<file path="config.mk">
export PLATFORM = ihp-sg13g2
export DESIGN_NAME = wb_port_arbiter
export DESIGN_NICKNAME = d
export VERILOG_FILES = /design/src/rtl/wb_port_arbiter.sv
export SDC_FILE = /design/constraint.sdc
export NUM_CORES = 1
export LEC_CHECK = 0
export BUFFER_PORTS_ARGS = -buffer_cell sg13g2_buf_2
export CAP_MARGIN = 20
export CORE_MARGIN = 20
export CORE_UTILIZATION = 43
export CTS_BUF_LIST = sg13g2_buf_8 sg13g2_buf_16
export DETAILED_ROUTE_END_ITERATION = 10
export PLACE_DENSITY = 0.68
export SETUP_SLACK_MARGIN = 0.5
export SYNTH_ARGS = -nofsm -noshare
export SYNTH_HDL_FRONTEND = slang
export SYNTH_SLANG_ARGS = --single-unit
</file>
<file path="constraint.sdc">
create_clock -name clk -period 1 [get_ports clk]
set_input_delay 0.15 -clock clk [delete_from_list [all_inputs] [get_ports clk]]
set_output_delay 0.15 -clock clk [all_outputs]
set_load 0.01 [all_outputs]
</file>
<file path="src/rtl/wb_port_arbiter.sv">
// wb_port_arbiter: picks one writer per cycle for the register file write port.
// Sources: in-order pipeline writebacks and long-latency results buffered in a
// 2-entry FIFO. A starvation counter raises stall_req_o so buffered results
// cannot be locked out by a pipeline that writes every cycle.
// Optional feature macro: WB_LL_BYPASS_EN (an LL result arriving while the FIFO
// is empty and the port is free is written directly, one cycle earlier).
module wb_port_arbiter #(
    parameter int DATA_W     = 32,
    parameter int ADDR_W     = 5,
    parameter int STARVE_MAX = 4
) (
    input  logic              clk,
    input  logic              rst,
    input  logic              p_we_i,
    input  logic [ADDR_W-1:0] p_waddr_i,
    input  logic [DATA_W-1:0] p_wdata_i,
    input  logic              stall_i,
    input  logic              flush_i,
    input  logic              ll_valid_i,
    output logic              ll_ready_o,
    input  logic [ADDR_W-1:0] ll_waddr_i,
    input  logic [DATA_W-1:0] ll_wdata_i,
    output logic              we_o,
    output logic [ADDR_W-1:0] waddr_o,
    output logic [DATA_W-1:0] wdata_o,
    output logic              ll_pending_o,
    output logic              stall_req_o
);

    localparam int SW = $clog2(STARVE_MAX + 1);
    localparam logic [SW-1:0] STARVE_LIM = SW'(STARVE_MAX);

    // FIFO storage and control
    logic [1:0][ADDR_W-1:0] addr_mem_q, addr_mem_d;
    logic [1:0][DATA_W-1:0] data_mem_q, data_mem_d;
    logic                   wr_ptr_q, wr_ptr_d;
    logic                   rd_ptr_q, rd_ptr_d;
    logic [1:0]             count_q, count_d;

    // Starvation tracking
    logic [SW-1:0]          starve_q, starve_d;
    logic                   stall_req_q, stall_req_d;

    // Registered write port
    logic                   we_q, we_d;
    logic [ADDR_W-1:0]      waddr_q, waddr_d;
    logic [DATA_W-1:0]      wdata_q, wdata_d;

    logic p_eff, fifo_ne, ll_xfer, ll_keep, enq, deq;

    // Ready depends only on registered occupancy; no same-cycle drain look-ahead.
    assign ll_ready_o   = (count_q < 2'd2);
    assign ll_pending_o = (count_q != 2'd0);
    assign stall_req_o  = stall_req_q;
    assign we_o         = we_q;
    assign waddr_o      = waddr_q;
    assign wdata_o      = wdata_q;

    assign fifo_ne = (count_q != 2'd0);
    assign ll_xfer = ll_valid_i & ll_ready_o;
    // r0 results are consumed by the handshake but never written.
    assign ll_keep = ll_xfer & (ll_waddr_i != '0);
    // Pipeline writes to r0 are bubbles; the port stays free for the FIFO.
    assign p_eff   = p_we_i & ~stall_i & ~flush_i & ~stall_req_q & (p_waddr_i != '0);

    // Port arbitration, FIFO bookkeeping and starvation counter next state.
    always_comb begin
        we_d       = 1'b0;
        waddr_d    = waddr_q;
        wdata_d    = wdata_q;
        deq        = 1'b0;
        enq        = ll_keep;
        addr_mem_d = addr_mem_q;
        data_mem_d = data_mem_q;

        // Forced drain beats the pipeline; p_eff is already masked by stall_req.
        if (fifo_ne && stall_req_q) begin
            deq = 1'b1;
        end else if (p_eff) begin
            we_d    = 1'b1;
            waddr_d = p_waddr_i;
            wdata_d = p_wdata_i;
        end else if (fifo_ne) begin
            deq = 1'b1;
        end else begin
`ifdef WB_LL_BYPASS_EN
            // Empty FIFO and idle port: skip the buffer entirely.
            if (ll_keep) begin
                we_d    = 1'b1;
                waddr_d = ll_waddr_i;
                wdata_d = ll_wdata_i;
                enq     = 1'b0;
            end
`endif
        end

        if (deq) begin
            we_d    = 1'b1;
            waddr_d = addr_mem_q[rd_ptr_q];
            wdata_d = data_mem_q[rd_ptr_q];
        end

        if (enq) begin
            addr_mem_d[wr_ptr_q] = ll_waddr_i;
            data_mem_d[wr_ptr_q] = ll_wdata_i;
        end

        wr_ptr_d = wr_ptr_q ^ enq;
        rd_ptr_d = rd_ptr_q ^ deq;
        count_d  = count_q + {1'b0, enq} - {1'b0, deq};

        // Count cycles a buffered result loses the port to the pipeline.
        if (!fifo_ne || deq) begin
            starve_d = '0;
        end else if (p_eff && (starve_q != STARVE_LIM)) begin
            starve_d = starve_q + 1'b1;
        end else begin
            starve_d = starve_q;
        end
        // Registered so it asserts the cycle the counter reaches its limit.
        stall_req_d = (starve_d == STARVE_LIM);
    end

    // State registers; synchronous reset drops all buffered results.
    always_ff @(posedge clk) begin
        if (rst) begin
            addr_mem_q  <= '0;
            data_mem_q  <= '0;
            wr_ptr_q    <= 1'b0;
            rd_ptr_q    <= 1'b0;
            count_q     <= 2'd0;
            starve_q    <= '0;
            stall_req_q <= 1'b0;
            we_q        <= 1'b0;
            waddr_q     <= '0;
            wdata_q     <= '0;
        end else begin
            addr_mem_q  <= addr_mem_d;
            data_mem_q  <= data_mem_d;
            wr_ptr_q    <= wr_ptr_d;
            rd_ptr_q    <= rd_ptr_d;
            count_q     <= count_d;
            starve_q    <= starve_d;
            stall_req_q <= stall_req_d;
            we_q        <= we_d;
            waddr_q     <= waddr_d;
            wdata_q     <= wdata_d;
        end
    end

endmodule

</file>
* After elaboration in Yosys (flattened, before gate mapping) *
Cells that the tools add are included.
W data, S select, Z words.

operators by class
  add/subtract/negate cells = 3
  order comparisons = 4
  equality and inequality tests = 3
  multiplexer cells = 24
  bitwise logic cells = 11
  reduce and logical (&&, ||, !) cells = 10

operators with widths
  kind                   count
  $mux W32               6
  $bwmux W64             1
  $demux W32 S1          1
  $mux W5                6
  $bwmux W10             1
  $reduce_bool A5 Y1     2
  $and A1 B1 Y1          6
  $mux W1                6
  $mux W3                2
  $demux W5 S1           1
  $lt A1 B2 Y1 const B   2
  $reduce_bool A2 Y1     2
  $add A3 B1 Y3 const B  1
  $eq A3 B3 Y1 const B   1
  $logic_and A1 B1 Y1    3
  $ne A3 B3 Y1 const B   1
  $not A1 Y1             3
  $add A2 B1 Y2          1
  $lt A2 B2 Y1 const B   1
  $ne A2 B2 Y1 const B   1
  $reduce_and A2 Y1      1
  $sub A2 B1 Y2          1
  $xor A1 B1 Y1          2
  $ge A1 B1 Y1 const B   1
  2 further kinds        2

word-level totals
  register bits after elaboration = 120
  output and inout port bits = 41
  logic and storage cells = 67

* Longest topological paths before layout *
Gate-level depths: netlist (run 1).

  depth after elaboration = 10
  mapped depth = 8

* Worst setup path before layout (run 1) *
OpenSTA, ideal clock, no wires.

  path type = reg-to-reg
  start point = register stall_req_q, in the netlist stall_req_o
  end point = register wdata_q[10], in the netlist wdata_o[10]
  library setup time = 128 ps
  arrival = 904 ps
  data required time = 872 ps
  setup slack = -32 ps
  cell stages (with the launch flop) = 7
  buffers on the path = 2
  period minus slack after synthesis = 1032 ps
  cells stage by stage = dfrbpq_1 -> nor4_2 -> and2_1 -> buf_8 -> buf_16 -> nand2_2 -> a21oi_2

on the way
  cells in the longest elaborated chain, start to end = 7

ends and longest elaborated chain
  element                                                       RTL line  source
  start: declaration                                            42        logic stall_req_q, stall_req_d;
  start signal: assignment                                      144       stall_req_q <= stall_req_d;
  $not A1 Y1                                                    64        assign p_eff = p_we_i & ~stall_i & ~flush_i & ~stall_req_q & (p_waddr_i != '0);
  $and A1 B1 Y1 (2 in series)                                   64
  $mux W1                                                       79        end else if (p_eff) begin
  $mux W1                                                       77        if (fifo_ne && stall_req_q) begin
  $ne A2 B2 Y1 (no line) or $reduce_bool A2 Y1 (tied branches)  -
  $reduce_and A2 Y1 (no line)                                   -
  end signal: assignment                                        147       wdata_q <= wdata_d;
  end: declaration                                              47        logic [DATA_W-1:0] wdata_q, wdata_d;

Parallel ways exist; a longest one is shown, timed or not.
A chain may end at the register's enable or synchronous reset.

* Worst setup path in the final report (run 1) *
  start point = register count_q[1]
  end point = register data_mem_q[5] (netlist bit)

on the way
  cells in the longest elaborated chain, start to end = 3

ends and longest elaborated chain
  element                   RTL line  source
  start: declaration        38        logic [1:0] count_q, count_d;
  start signal: assignment  142       count_q <= count_d;
  $lt A2 B2 Y1              52        assign ll_ready_o = (count_q < 2'd2);
  $and A1 B1 Y1             60        assign ll_xfer = ll_valid_i & ll_ready_o;
  $and A1 B1 Y1             62        assign ll_keep = ll_xfer & (ll_waddr_i != '0);
  end signal: assignment    139       data_mem_q <= data_mem_d;
  end: declaration          35        logic [1:0][DATA_W-1:0] data_mem_q, data_mem_d;

No other way between the ends.

==> results.ini, run 1 <==
[timing]
min_period_over_period_pct = 102.3
setup_tns_ps = -37.97
hold_viol = 0
setup_viol = 4
tightest_slew_ps = 225.9
drv_fanout = 1
rsz0062_at_grt = yes
finalCriticalPeriod_ps = 1023
relSlewSlack_pct = 90.99
setup_ws_ps = -23.08
slew_violations = 0
fmaxAchievable_ghz = 0.9774
finClkSkew_ps = 5.803

[clock_tree]
cts_max_path_buffers = 3
clk_latency_ps = 370
clock_tree.root_cell = buf_8
clk_pin_slew_worst_paths_ps = 20
cts_sinks = 120
cts_max_level = 5
cts_buffers = 49
cts_tree = built

[flow_run]
cap_violations = 0

[floorplanning]
tapCellCount = 0
start_util_pct = 43.95
core_area_um2 = 25600
die_x_um = 201.8
rows = 42
dieArea_um2 = 40710
die_y_um = 201.8
ios = 121

[critical_path]
ff2ff_setup_slack_ps = -20
regToRegStartpoint = count_q[1]
r2r_cells = 7
worstPathArrival_ps = 1260
start_kind = flip-flop
path_max_fanout = 7
end_kind = flip-flop
rr_endpoint = data_mem_q[5]
startpoint = count_q[1]
crit_end = data_mem_q[5]
worstSetupPathType = flip-flop to flip-flop
required_ps = 1240

[pwr]
vdd_drop_max_mv = 9.292
power_density_nw_per_um2 = 800.4
p_leak_nw = 614.5

[synthesis]
yosys_warnings = 1
ys_seq_area_share_pct = 52.24
synthCells = 702
netlist_area_um2 = 11250
ys_ff_latch = 120
synth.distinct_cells = 29
post_synth.cell_area_avg_um2 = 16.03

[final_layout]
final_core_util_pct = 74.17
fin_area_um2 = 18990
layout_commonest_cell = nand2_2
layout-drive-gt1-share_pct = 43.12
diodes = 0
area_delta_synth_final_pct = 68.77
final_cells = 1206
layout.nets = 1279
final_cell_mix = nand2_2 (164), buf_2 (133), tiehi (120)

[placement]
post-dp-hpwl_um = 18220
dpl-instance-area_um2 = 14650
routabilityCongestion = 0.5433
port_buffers = 120
place_inst = 1011
pre_cts_ws_ps = -144.0

[hold_path]
holdCritPathClass = primary input to flip-flop

[grt]
antenna_found_initial = 0
grt_pass1_vias = 6448
track_usage_pct = 8.836
grt_pass1_wl_um = 42180
grt-ovfl-total = 0
grt_max_degree = 17

[routing]
final_antenna_net_count = 0
drt-pass1-iter-count = 4
drtIter0Drc = 266
metal2_length_um = 16060
wl_um = 27560
num_vias = 6113
drcViolationCount = 0
routed-wl-metal4_um = 685
wl_per_cell_um = 22.85
vias_per_cell = 5.069
wl_metal3_um = 10810

[outcome]
outcome = complete, but fails checks
violations = fanout limit, setup timing

-- layer usage --
| layer | GRT usage [%] | share of wire, % | vias up |
|---|---|---|---|
| Metal1 | - | - | 3298 |
| Metal2 | 23.64 | 58 | 2725 |
| Metal3 | 12.94 | 39 | 90 |
| Metal4 | 0 | 2.5 | 0 |
| Metal5 | 0 | 0 | - |
-- critical path: stages, from the launching register on --
cell and delay, ps:
dfrbpq_2 190, buf_2 90, buf_1 70, nor3_2 180
buf_8 150, buf_16 80, nand2_2 50, a21oi_2 90
-- power by group --
group,total (mW),internal (mW),switching (mW)
sequential,6.87,6.79,0.0778
combinational,1.66,0.915,0.747
clock,6.67,4.76,1.91
-- Yosys cell counts, drive strengths merged --
| master | n | area (µm²) |
|---|---|---|
| a21o | 2 | 25.40 |
| a21oi | 153 | 1557 |
| a22oi | 3 | 32.55 |
| and2 | 1 | 9.072 |
| and3 | 1 | 12.70 |
| buf | 57 | 720.3 |
| dfrbpq | 120 | 5879 |
| inv | 7 | 39.92 |
| mux2 | 1 | 18.14 |
| nand2 | 258 | 1981 |
| nand2b | 2 | 18.14 |
| nand3 | 2 | 18.14 |
| nand3b | 1 | 12.70 |
| nor2 | 6 | 43.55 |
| nor2b | 37 | 335.7 |
| nor3 | 2 | 18.14 |
| nor4 | 7 | 141.5 |
| o21ai | 39 | 353.8 |
| tiehi | 1 | 7.258 |
| xnor2 | 1 | 14.52 |
| xor2 | 1 | 14.52 |
-- final cells by class --
cell class / count / area [µm²]
fill: 1077 / 6613
sequential: 120 / 5908
clock inverter: 9 / 48.99
tie: 120 / 870.9
inverter: 7 / 58.06
clock buffer: 49 / 1504
multi-input combinational: 517 / 5242
timing repair buffer: 384 / 5360
-- repair_timing --
action | 4_1_cts | 5_1_grt
gates cloned | 0 | 0
endpoints found under the setup margin | 161 | 161
hold buffers | 66 | 0
pin swaps | 19 | 33
setup buffers | 50 | 21
endpoints found under the hold margin | 97 | 0
resized for setup | 76 | 93
-- metrics by stage --
stage                     power (mW)  hold slack, ps
after floorplan                7.626           253.2
after global placement         8.080           278.3
after detailed placement       8.095           285.5
after CTS                      15.10           18.96
after global routing           15.66           51.88
final                          15.20           52.42
-- cells by family (layout without fill, tap and decap cells) --
logic type | count (synthesis) | after routing | synth area share, %
other | 1 | 120 | 0.06450
multiplexers | 1 | 1 | 0.1612
XOR/XNOR | 2 | 2 | 0.2580
AO/OA/AOI/OAI | 197 | 197 | 17.49
AND/OR/NAND/NOR | 317 | 317 | 23.03
flip-flops | 120 | 120 | 52.24
buffers and inverters | 64 | 449 | 6.756
-- worst min path at each step --
stage,startpoint,slack [ps],to,cells past startpoint
6_report,p_waddr_i[1],50,waddr_o[1],4
5_1_grt,p_waddr_i[2],50,waddr_o[2],4
4_1_cts,p_waddr_i[4],20,waddr_o[4],4
3_5_place_dp,data_mem_q[55],290,data_mem_q[55],2
3_3_place_gp,data_mem_q[34],280,data_mem_q[34],2
2_1_floorplan,ll_waddr_i[1],250,addr_mem_q[1],2
-- state kept, by name (all words and copies together), names as in the netlist --
register     count
wdata_o         32
count_q          2
stall_req_o      1
wr_ptr_q         1
starve_q         3
data_mem_q      64
addr_mem_q      10
rd_ptr_q         1
waddr_o          5
we_o             1
Note: power is estimated with default switching activity, not from simulation.
==> run 2, diff against run 1 <==
CELL_PAD_IN_SITES_DETAIL_PLACEMENT = 0   (was unset)
CELL_PAD_IN_SITES_GLOBAL_PLACEMENT = 2   (was unset)
CORE_UTILIZATION = 33   (was 43)
CTS_CLUSTER_SIZE = 7   (was unset)
PLACE_DENSITY = unset   (was 0.68)
PLACE_DENSITY_LB_ADDON = 0.1   (was unset)
==> run 2 against run 1 <==
  * Wire length shrank 1.8%
  * Final cell count grew 0.75%
  * Hold slack lost 15 ps
  * Fmax shrank 5.8%
  * Clock-buffer cell count is the same
  * The run still ends with fanout limit, setup timing unresolved
  * Die area grew 24%
  * Critical path type is now flip-flop to primary output
  * Critical path depth shrank 1
==> results.ini, run 2 (same netlist as run 1, synthesis figures left out) <==
[pwr]
power_density_nw_per_um2 = 791.4
vdd_drop_max_mv = 11.48
p_leak_nw = 1068

[grt]
grt-busiest-layer = Metal2
grt_pass1_wl_um = 42390
track_usage_pct = 7.203
grt_pass1_vias = 6481
grt-ovfl-total = 0
grtUsagemetal4_pct = 0
grt_util_metal3_pct = 11.19
grt_max_degree = 17
antenna_found_initial = 0
grtUsagemetal2_pct = 18.43

[routing]
wl_per_cell_um = 22.28
drt-pass1-iter-count = 4
drtIter0Drc = 171
num_vias = 5889
final_antenna_net_count = 0
vias_per_cell = 4.847
metal2_length_um = 15660
routed-wl-metal4_um = 122
drcViolationCount = 0
wl_metal3_um = 11280
wl_um = 27070

[floorplanning]
die_x_um = 224.7
dieArea_um2 = 50470
rows = 48
die_y_um = 224.7
tapCellCount = 0
core_area_um2 = 33440
ios = 121
start_util_pct = 33.65

[clock_tree]
clock_tree.root_cell = buf_8
cts_tree = built
cts_max_level = 5
cts_sinks = 120
cts_buffers = 49
cts_max_path_buffers = 3
clk_latency_ps = 370
clk_pin_slew_worst_paths_ps = 30

[final_layout]
layout-drive-gt1-share_pct = 40.91
largest_register = data_mem_q
diodes = 0
final_cell_mix = nand2_2 (142), buf_2 (128), tiehi (120)
layout_commonest_cell = nand2_2
n_fill_cell = 1816
multiInputGateArea_um2 = 5164
final_cells = 1215
layout.nets = 1288
largest_reg_flops = 64
ff_latch_area_um2 = 5904
area_delta_synth_final_pct = 71.07

[timing]
setup_viol = 42
setup_ws_ps = -86.35
hold_viol = 0
rsz0062_at_grt = yes
slew_violations = 0
finClkSkew_ps = 4.219
setup_tns_ps = -906.2
drv_fanout = 1
min_period_over_period_pct = 108.6
fmaxAchievable_ghz = 0.9205
tightest_slew_ps = 198.6
relSlewSlack_pct = 92.08
finalCriticalPeriod_ps = 1086
holdWs_ps = 37.46

[critical_path]
r2r_cells = 8
ff2ff_setup_slack_ps = -50
end_kind = primary output
required_ps = 850
worstSetupPathType = flip-flop to primary output
rr_endpoint = wdata_o[16]
crit_end = ll_pending_o
regToRegStartpoint = count_q[1]
worstPathArrival_ps = 940
startpoint = count_q[1]
path_max_fanout = 2
start_kind = flip-flop

[placement]
port_buffers = 120
place_inst = 1020
routabilityCongestion = 0.5106
post-dp-hpwl_um = 20260

[outcome]
violations = fanout limit, setup timing
outcome = complete, but fails checks

[flow_run]
cap_violations = 0

[hold_path]
holdCritPathClass = primary input to flip-flop
worstHoldPathCells = 2

## run 2: cell count changes in the layout (fill, tap and decap cells not counted), moves of 2 or more
cell / previous run / this run
nand2_2: 164 / 142
dfrbpq_2: 16 / 14
dfrbpq_1: 104 / 106
nand2_1: 94 / 116
buf_2: 133 / 128
buf_1: 95 / 104
buf_8: 101 / 98
buf_16: 31 / 40
## run 2: how the worst min path moves through the flow
stage | startpoint | end | slack (ps)
2_1_floorplan | ll_waddr_i[1] | addr_mem_q[1] | 250
3_3_place_gp | data_mem_q[5] | data_mem_q[5] | 280
3_5_place_dp | data_mem_q[62] | data_mem_q[62] | 290
4_1_cts | p_waddr_i[1] | waddr_o[1] | 20
5_1_grt | rst | data_mem_q[38] | 30
6_report | rst | data_mem_q[6] | 40
## run 2: where the power goes
part           switching (mW)  internal [mW]
Clock                    1.89           4.76
Combinational           0.744          0.979
Sequential             0.0759           6.79
## run 2: per-layer routing
| metal | part of all wire [%] | vias to the layer above |
|---|---|---|
| Metal1 | - | 3322 |
| Metal4 | 0.45 | 2 |
| Metal2 | 58 | 2533 |
| Metal5 | 0.011 | - |
| Metal3 | 42 | 32 |
## run 2: what timing repair did
| item | CTS | global route |
|---|---|---|
| endpoints found under the hold margin | 97 | 0 |
| hold buffers | 65 | 0 |
| resized for setup | 80 | 73 |
| endpoints found under the setup margin | 161 | 161 |
| setup buffers | 52 | 20 |
| pin swaps | 15 | 37 |
## run 2: layout make-up
type,instances,area share [%]
Clock inverter,9,0.2545
Clock buffer,49,7.813
Inverter,7,0.3016
Tie cell,120,4.524
Sequential cell,120,30.67
Timing Repair Buffer,393,29.61
Multi-Input combinational cell,517,26.82
## run 2: worst max-delay path, cell delays in order, from the launching register on
cell and delay, ps:
dfrbpq_2 180, nor2_2 80, buf_8 90, buf_16 70, buf_16 60, inv_8 20, buf_8 60
## run 2: stage by stage
stage,cell area (µm²),util (%),worst slack [ps],power [mW]
6_report,19250,57.56,-86.35,15.24
5_1_grt,19250,57.56,-137.4,15.77
4_1_cts,18520,55.39,-107.2,15.22
3_5_place_dp,14780,44.18,-131.5,8.159
3_3_place_gp,14780,44.18,-120.5,8.138
2_1_floorplan,12920,-,29.48,7.626
